File: src/rtl/sat_counter.sv
`default_nettype none
// ============================================================================
// Module  : sat_counter
// Brief   : W-bit up counter that sticks at all-ones; clr has priority.
// Revision: 1.0 - initial release
// ============================================================================
module sat_counter #(
  parameter int W = 16
) (
  input  logic         clk,
  input  logic         rst_n,
  input  logic         inc,
  input  logic         clr,
  output logic [W-1:0] q
);

  logic [W-1:0] r_q;

  // Count up on inc, hold at all-ones, clear wins over increment.
  always_ff @(posedge clk or posedge rst_n) begin
    if (rst_n) begin
      r_q <= '0;
    end else if (clr) begin
      r_q <= '0;
    end else if (inc && (r_q != '1)) begin
      r_q <= r_q + W'(1);
    end
  end

  assign q = r_q;

endmodule
`default_nettype wire

File: config.mk
export PLATFORM = ihp-sg13g2
export DESIGN_NAME = sat_counter
export DESIGN_NICKNAME = d
export VERILOG_FILES = /design/src/rtl/sat_counter.sv
export SDC_FILE = /design/constraint.sdc
export NUM_CORES = 1
export LEC_CHECK = 0
export BUFFER_PORTS_ARGS = -buffer_cell sg13g2_buf_4
export CORE_MARGIN = 20
export CORE_UTILIZATION = 40
export DETAILED_ROUTE_END_ITERATION = 16
export SKIP_CTS_REPAIR_TIMING = 1
export SLEW_MARGIN = 20
export SYNTH_ARGS = -nofsm -noshare
export SYNTH_HDL_FRONTEND = slang
export SYNTH_SLANG_ARGS = --single-unit
export TNS_END_PERCENT = 1
File: constraint.sdc
create_clock -name clk -period 1.3 [get_ports clk]
set_input_delay 0 -clock clk [delete_from_list [all_inputs] [get_ports clk]]
set_output_delay 0 -clock clk [all_outputs]
set_load 0.02 [all_outputs]
==> metrics.txt, run 1 <==
status completed; CTS Buffer Depth 2; Finished Core Util a little under three fifths; pre-CTS setup slack 0.05999 ns; final setup TNS 0 ns; area occupied by multi-input gates slightly above 700 um^2; Slew HR roughly nine tenths; max FFs per register 16; Tap Count 0; # rows 15; Power Density around 450 mW/mm^2; Routed Metal3 length approximately 1400 um; 1st-iter DRT viols 38; Die ar. around 0.011 mm^2; drt first pass iters 4; DPL Wire Length between 2000 and 2500 um; critical path's largest stage delay about 0.27 ns; worst hold path class in2async; Crit-path slowest cell dfrbpq_1; Initial Utilization between 40% and 50%; vias in the first global route between 800 and 900; fillers 203; Max Cap Violations 0; root buffer cell buf_2; R2R depth 5; max-fanout violation count 0; # DRC 0; final worst slack roughly 0.056 ns; CTS tree done; ANT cells 0; commonest non-fill, non-tap cell in the layout buf_4; gp weighted congestion about 0.48; Mapped Cells between 90 and 100; Hold Vio Cnt, Final 0; final setup fails 0; Required @ worst endpoint roughly 1.3 ns; initial antenna violation count 0; FF-to-FF Start q[0]$_DFFE_PP0P_; share of cells above drive strength 1 22.14%; Via density ~6.4; cell area after layout 0.001969 mm^2; DP Area roughly 0.0019 mm^2; Reg clk slew, reported paths roughly 0.05 ns; I/O Pins 20; Metal4 WL between 30 and 40 um; GRT Total Usage 4.479%; DIE WIDTH 102.5 um; die height between 100 and 150 um; global-route wire length before repair around 5100 um; Int Pwr roughly 0.76 mW; via count of the routed design 832; number of port buffers 19; peak supply drop around 4.2 mV; H-tree depth 2; Yosys reg bits 16; RR Endpoint q[14]$_DFFE_PP0P_; worst reg-to-reg setup slack roughly 0.056 ns; switching part of the total approximately 15%; clock power share about a fifth; Slew Viols, Final 0; Startpoint Class flip-flop; Worst Tran Pin Value approximately 0.30 ns; Nets 137; Total Wirelength ~3200 um; max frequency slightly above 800 MHz; Post-Syn Area per Cell 16.11 um^2; synthesized area 0.001562 mm^2; Final period util a little over nine tenths; WL Metal2 between 1500 and 2000 um; fin cells around 130; Top delay family on crit path simple AND/OR/NAND/NOR gates; Flop pwr share about three quarters; worst skew pair latency 0.19 ns; CP Buf/Inv Count 1; largest net degree at the start of global routing 9; post-synthesis sequential area ratio 50.17%; Ys Warns 1; static leakage 104.6 nW; Post-Place Cells 122; most frequent cells in the layout buf_4 (19), dfrbpq_1 (16), nor3_1 (15), a21oi_1 (12); Clock Skew between 0.005 and 0.006 ns; CTS Buf Count 5; Mapped Nets 101; Net Sw Power around 0.13 mW; post-synth cell types 18; critical path type reg2reg; FF/Latch Area 783.8 um^2; Layout area overhead 26.02%; Crit. End Element flip-flop; critical path fanouts, max 8; core area roughly 0.0035 mm^2; combinational share of power ~4.0%; grt ovf 0; DR WL/cell 24.60 um; crit-path cells nand4_1 > buf_2 > nor4_2 > nand3_1 > a221oi_1; Min Clock Period, post-route ~1.2 ns; Clock Sinks 16; WP data arrival about 1.3 ns; post-route ant nets 0
synth_stat cells:
cell type,instances,area [um^2]
dfrbpq_1,16,783.8
nor3_1,15,136.1
a21oi_1,12,108.9
nor2_1,10,72.58
inv_1,7,38.10
nand2_1,5,36.29
nand3_1,5,45.36
nand4_1,5,54.43
nor2b_1,4,36.29
and4_1,3,43.55
buf_1,3,21.77
mux2_1,3,54.43
and3_1,2,25.40
nor4_2,2,43.55
o21ai_1,2,18.14
a221oi_1,1,14.52
nand3b_1,1,12.70
or4_2,1,16.33
power groups by stage:
stage	sequential, mW	combinational [mW]	clock [mW]
floorplan	0.684	0.0139	0
global placement	0.682	0.0332	0
detailed placement	0.683	0.0340	0
CTS	0.673	0.0343	0.189
global route	0.673	0.0398	0.207
finish	0.673	0.0357	0.184
per-layer routing:
layer	GRT usage, %	vias to the layer above	share of wire (%)
Metal4	0	0	0.96
Metal5	0	-	0
Metal3	6.669	13	42
Metal2	11.93	387	57
Metal1	-	432	-
layout make-up:
cell class,instances,area share (%)
repair buffers,32,19.45
inverters,7,1.935
multi-input cells,71,36.50
flip-flops and latches,16,39.82
clock buffers,5,2.304
cells by family (layout without fill, tap and decap cells):
kind of cell	after synthesis	after routing	synth area share [%]
multiplexers	3	3	3.484
buffers and inverters	10	44	3.833
AO/OA/AOI/OAI	15	15	9.059
flip-flops	16	16	50.17
AND/OR/NAND/NOR	53	53	33.45
worst max path at each step:
stage	from	endpoint	slack (ns)	depth (start not counted)
final	q[0]$_DFFE_PP0P_	q[14]$_DFFE_PP0P_	0.06	5
after global routing	q[0]$_DFFE_PP0P_	q[14]$_DFFE_PP0P_	-0.004	5
after CTS	q[2]$_DFFE_PP0P_	q[14]$_DFFE_PP0P_	0.04	4
after detailed placement	q[2]$_DFFE_PP0P_	q[14]$_DFFE_PP0P_	0.06	4
after global placement	q[7]$_DFFE_PP0P_	q[2]$_DFFE_PP0P_	0.15	4
after floorplan	q[2]$_DFFE_PP0P_	q[14]$_DFFE_PP0P_	0.17	4
worst register-to-register path, stage by stage (launching register included):
cell and delay, ns:
dfrbpq_1 0.27, nand4_1 0.15, buf_2 0.12, nor4_2 0.24
nand3_1 0.14, a221oi_1 0.18
stage by stage:
stage / hold slack [ns] / power (mW)
2_1_floorplan: 0.1108 / 0.6979
3_5_place_dp: 0.1962 / 0.7167
6_report: 0.05692 / 0.8923
4_1_cts: -0.006549 / 0.8956
3_3_place_gp: 0.1959 / 0.7156
5_1_grt: 0.04613 / 0.9193
Note: power is estimated with default switching activity, not from simulation.
==> run 2: changes to the inputs <==
--- a/config.mk
+++ b/config.mk
@@ -9,8 +9,8 @@
 export CORE_MARGIN = 20
 export CORE_UTILIZATION = 40
 export DETAILED_ROUTE_END_ITERATION = 16
+export PLACE_DENSITY = 0.59
 export SKIP_CTS_REPAIR_TIMING = 1
-export SLEW_MARGIN = 20
 export SYNTH_ARGS = -nofsm -noshare
 export SYNTH_HDL_FRONTEND = slang
 export SYNTH_SLANG_ARGS = --single-unit
==> metrics.txt, run 2 (synthesis results as in run 1) <==
status finished, violations left (was completed); failing checks hold timing; # rows 15 (unchanged); commonest non-fill, non-tap cell in the layout buf_4 (unchanged); critical path's largest stage delay 0.29 ns (was 0.27 ns); DPL Wire Length 2356 um (was 2457 um); critical path type reg2reg (unchanged); critical path fanouts, max 6 (was 8); Power Density 448.9 mW/mm^2 (was 453.3 mW/mm^2); WP data arrival 1.26 ns (was 1.28 ns); post-route ant nets 0 (unchanged); peak supply drop 2.599 mV (was 4.229 mV); max-fanout violation count 0 (unchanged); Layout area overhead 27.18% (was 26.02%); Die ar. 0.01051 mm^2 (unchanged); Nets 140 (was 137); FF/Latch Area 783.8 um^2 (unchanged); CTS tree done (unchanged); core area 0.003511 mm^2 (unchanged); CTS Buf Count 5 (unchanged); share of cells above drive strength 1 20.15% (was 22.14%); initial antenna violation count 0 (unchanged); pre-CTS setup slack 0.1151 ns (was 0.05999 ns); max frequency 823.2 MHz (was 804.2 MHz); DR WL/cell 22.58 um (was 24.60 um); final setup TNS 0 ns (unchanged); H-tree depth 2 (unchanged); GRT Total Usage 4.371% (was 4.479%); Final period util 93.44% (was 95.66%); Tap Count 0 (unchanged); DIE WIDTH 102.5 um (unchanged); area occupied by multi-input gates 718.5 um^2 (unchanged); Worst Tran Pin Value 0.2639 ns (was 0.3001 ns); Slew Viols, Final 0 (unchanged); Crit. End Element flip-flop (unchanged); Initial Utilization 44.50% (unchanged); die height 102.5 um (unchanged); static leakage 105.6 nW (was 104.6 nW); max FFs per register 16 (unchanged); Max Cap Violations 0 (unchanged); most frequent cells in the layout buf_4 (19), dfrbpq_1 (16), nor3_1 (15), buf_1 (15), a21oi_1 (12) (was buf_4 (19), dfrbpq_1 (16), nor3_1 (15), a21oi_1 (12)); worst hold path class in2reg (was in2async); largest net degree at the start of global routing 9 (unchanged); vias in the first global route 796 (was 831); Reg clk slew, reported paths 0.05 ns (about the same); global-route wire length before repair 4960 um (was 5104 um); Slew HR 89.47% (was 88.03%); crit-path cells nand4_1 > nor4_2 > nand3_1 > a221oi_1 (was nand4_1 > buf_2 > nor4_2 > nand3_1 > a221oi_1); final setup fails 0 (unchanged); number of port buffers 19 (unchanged); worst skew pair latency 0.19 ns (about the same); Hold Vio Cnt, Final 1 (was 0); 1st-iter DRT viols 37 (was 38); via count of the routed design 790 (was 832); worst hold slack -0.0004420 ns (was 0.05692 ns); gp weighted congestion 0.4787 (was 0.4775); CP Buf/Inv Count 0 (was 1); Total Wirelength 3026 um (was 3223 um); Required @ worst endpoint 1.35 ns (was 1.34 ns); Via density 5.896 (was 6.351); Startpoint Class flip-flop (unchanged); Crit-path slowest cell nor4_2 (was dfrbpq_1); root buffer cell buf_2 (unchanged); Clock Sinks 16 (unchanged); # DRC 0 (unchanged); final worst slack 0.08523 ns (was 0.05647 ns); Clock Skew 0.008803 ns (was 0.005720 ns); fillers 195 (was 203); RSZ-0062 raised after global routing true; Top delay family on crit path simple AND/OR/NAND/NOR gates (unchanged); grt ovf 0 (unchanged); I/O Pins 20 (unchanged); CTS Buffer Depth 2 (unchanged); drt first pass iters 4 (unchanged); ANT cells 0 (unchanged); Min Clock Period, post-route 1.215 ns (was 1.244 ns)
==> run 2: cell types whose count changed in the layout (fill, tap and decap cells not counted) <==
| cell | before | now |
|---|---|---|
| buf_1 | 10 | 15 |
| buf_2 | 7 | 5 |
==> run 2: where the power goes <==
part / switching, mW / internal (mW)
sequential: 0.00487 / 0.668
combinational: 0.0210 / 0.0151
clock: 0.107 / 0.0759
total: 0.133 / 0.759
==> run 2: cell type report <==
cell class,instances,area share [%]
flip-flops and latches,16,39.45
multi-input cells,71,36.16
repair buffers,35,20.18
clock buffers,5,2.283
inverters,7,1.918
==> run 2: worst paths after layout <==
check,start,to,slack [ns],depth (start not counted)
worst max register to register,q[3]$_DFFE_PP0P_,q[14]$_DFFE_PP0P_,0.09,4
worst min-delay path,inc,q[0]$_DFFE_PP0P_,-0.0004,3
worst min register to register,q[15]$_DFFE_PP0P_,q[15]$_DFFE_PP0P_,0.33,2
max in group asynchronous,rst_n,q[14]$_DFFE_PP0P_,0.92,3
worst max-delay path,q[3]$_DFFE_PP0P_,q[14]$_DFFE_PP0P_,0.09,4
min in group asynchronous,rst_n,q[9]$_DFFE_PP0P_,0.05,2
==> run 2: routing by layer <==
layer   GRT usage [%]  routed length, um  vias to the layer above
Metal2          10.97               1682                      347
Metal1              -                  -                      439
Metal3          7.011               1337                        4
Metal5              0                  0                        -
Metal4              0                  6                        0
==> run 2: per-stage QoR <==
step	total power [mW]	cells	utilization [%]	instance area [um^2]
final	0.8919	134	56.59	1987
after global routing	0.9159	134	56.59	1987
after CTS	0.8928	131	55.71	1956
after detailed placement	0.7171	126	54.42	1911
after global placement	0.7163	126	54.42	1911
after floorplan	0.6979	97	-	1562
==> run 2: worst min-delay path, stage by stage <==
cell and delay (ns):
buf_4 0.07, nor2_1 0.06, nor3_1 0.04
==> run 3: changes to the inputs <==
--- a/config.mk
+++ b/config.mk
@@ -5,7 +5,7 @@
 export SDC_FILE = /design/constraint.sdc
 export NUM_CORES = 1
 export LEC_CHECK = 0
-export BUFFER_PORTS_ARGS = -buffer_cell sg13g2_buf_4
+export BUFFER_PORTS_ARGS = -buffer_cell sg13g2_buf_2
 export CORE_MARGIN = 20
 export CORE_UTILIZATION = 40
 export DETAILED_ROUTE_END_ITERATION = 16
==> metrics.txt, run 3 (synthesis results as in run 1) <==
static leakage 105.3 nW (was 105.6 nW); worst reg-to-reg setup slack 0.11 ns (was 0.09 ns); number of cells on the critical path 5 (was 4); 1st-iter DRT viols 44 (was 37); CTS Buf Count 5 (unchanged); CTS tree done (unchanged); Reg clk slew, reported paths 0.06 ns (was 0.05 ns); ANT cells 0 (unchanged); critical path fanouts, max 8 (was 6); die height 102.5 um (unchanged); commonest non-fill, non-tap cell in the layout buf_2 (was buf_4); root buffer cell buf_2 (unchanged); Min Clock Period, post-route 1.193 ns (was 1.215 ns); Total Wirelength 3165 um (was 3026 um); Final period util 91.75% (was 93.44%); largest net degree at the start of global routing 9 (unchanged); worst hold path class in2reg (unchanged); Crit. End Element flip-flop (unchanged); DIE WIDTH 102.5 um (unchanged); Power Density 473.0 mW/mm^2 (was 448.9 mW/mm^2); vias in the first global route 826 (was 796); Power, Total 0.8873 mW (was 0.8919 mW); RSZ-0062 raised after global routing true (unchanged); Crit-path slowest cell dfrbpq_1 (was nor4_2); share of cells above drive strength 1 20.30% (was 20.15%); Top delay family on crit path simple AND/OR/NAND/NOR gates (unchanged); pre-CTS setup slack 0.1187 ns (was 0.1151 ns); number of port buffers 19 (unchanged); WP data arrival 1.26 ns (about the same); I/O Pins 20 (unchanged); global-route wire length before repair 5126 um (was 4960 um); Slew Viols, Final 0 (unchanged); GRT Total Usage 4.587% (was 4.371%); Tap Count 0 (unchanged); Initial Utilization 44.50% (unchanged); final worst slack 0.1072 ns (was 0.08523 ns); critical path's largest stage delay 0.26 ns (was 0.29 ns); Clock Sinks 16 (unchanged); fin cells 133 (was 134); FF-to-FF Start q[2]$_DFFE_PP0P_ (was q[3]$_DFFE_PP0P_); final setup fails 0 (unchanged); max frequency 838.4 MHz (was 823.2 MHz); R2R depth 5 (was 4); Die ar. 0.01051 mm^2 (unchanged); H-tree depth 2 (unchanged); via count of the routed design 833 (was 790); status completed (was finished, violations left); Startpoint Class flip-flop (unchanged); worst hold slack 0.01184 ns (was -0.0004420 ns); worst skew pair latency 0.19 ns (about the same); Most common cell on crit path nor3_1; hold_sp inc (unchanged); Slew HR 88.84% (was 89.47%); Worst Tran Pin Value 0.2798 ns (was 0.2639 ns); drt first pass iters 4 (unchanged); Hold Vio Cnt, Final 0 (was 1); Via density 6.263 (was 5.896); Hold Crit Depth 3 (unchanged); Layout area overhead 20.09% (was 27.18%); Clock Skew 0.01081 ns (was 0.008803 ns); initial antenna violation count 0 (unchanged); RR Endpoint q[11]$_DFFE_PP0P_ (was q[14]$_DFFE_PP0P_); max-fanout violation count 0 (unchanged); Required @ worst endpoint 1.37 ns (was 1.35 ns); gp weighted congestion 0.4783 (was 0.4787); most frequent cells in the layout buf_2 (24), dfrbpq_1 (16), nor3_1 (15), buf_1 (14), a21oi_1 (12) (was buf_4 (19), dfrbpq_1 (16), nor3_1 (15), buf_1 (15), a21oi_1 (12)); Post-Place Cells 123 (was 126); core area 0.003511 mm^2 (unchanged); critical path type reg2reg (unchanged); CP Buf/Inv Count 1 (was 0); DR WL/cell 23.80 um (was 22.58 um); CTS Buffer Depth 2 (unchanged); # rows 15 (unchanged); DPL Wire Length 2490 um (was 2356 um); grt ovf 0 (unchanged); # DRC 0 (unchanged); fillers 222 (was 195); Max Cap Violations 0 (unchanged); max FFs per register 16 (unchanged); peak supply drop 1.694 mV (was 2.599 mV); Endpoint, Worst Hold q[0]$_DFFE_PP0P_ (unchanged); post-route ant nets 0 (unchanged); crit-path cells nand4_1 > buf_1 > nor3_1 > and4_1 > nor3_1 (was nand4_1 > nor4_2 > nand3_1 > a221oi_1); Nets 139 (was 140)
[run 3: changes by cell type in the layout (fill, tap and decap cells not counted)]
cell	previous run	this run
buf_1	15	14
buf_2	5	24
buf_4	19	0
[run 3: worst register-to-register path: stages (launching register included)]
cell      delay [ns]
dfrbpq_1        0.26
nand4_1         0.24
buf_1           0.12
nor3_1          0.20
and4_1          0.21
nor3_1          0.03
[run 3: power by group]
| part | switching (mW) | internal (mW) |
|---|---|---|
| Sequential | 0.00493 | 0.668 |
| Clock | 0.107 | 0.0759 |
| Combinational | 0.0204 | 0.0110 |
| Total | 0.132 | 0.755 |
[run 3: area by class of cell]
type / instances / area [um^2] / share of cell area [%]
clock buffers: 5 / 45.36 / 2.418
multi-input cells: 71 / 718.5 / 38.30
repair buffers: 34 / 290.3 / 15.47
inverters: 7 / 38.10 / 2.031
flip-flops and latches: 16 / 783.8 / 41.78
[run 3: how the worst max path moves through the flow]
stage / slack, ns / from / endpoint
3_5_place_dp: 0.12 / q[2]$_DFFE_PP0P_ / q[14]$_DFFE_PP0P_
3_3_place_gp: 0.15 / q[14]$_DFFE_PP0P_ / q[2]$_DFFE_PP0P_
6_report: 0.11 / q[2]$_DFFE_PP0P_ / q[11]$_DFFE_PP0P_
4_1_cts: 0.09 / q[2]$_DFFE_PP0P_ / q[14]$_DFFE_PP0P_
2_1_floorplan: 0.17 / q[2]$_DFFE_PP0P_ / q[14]$_DFFE_PP0P_
5_1_grt: -0.001 / q[8]$_DFFE_PP0P_ / q[3]$_DFFE_PP0P_
[run 3: metrics by stage]
step | TNS, ns | util (%) | cell area, um^2
2_1_floorplan | 0 | - | 1562
4_1_cts | 0 | 52.14 | 1831
6_report | 0 | 53.44 | 1876
3_3_place_gp | 0 | 50.85 | 1785
5_1_grt | -0.001009 | 53.44 | 1876
3_5_place_dp | 0 | 50.85 | 1785
[run 3: metal layers]
metal	wire, um	track usage [%]	part of all wire, %	vias up
Metal1	-	-	-	437
Metal2	1713	11.66	54	383
Metal3	1390	7.250	44	13
Metal4	61	0	1.9	0
Metal5	0	0	0	-
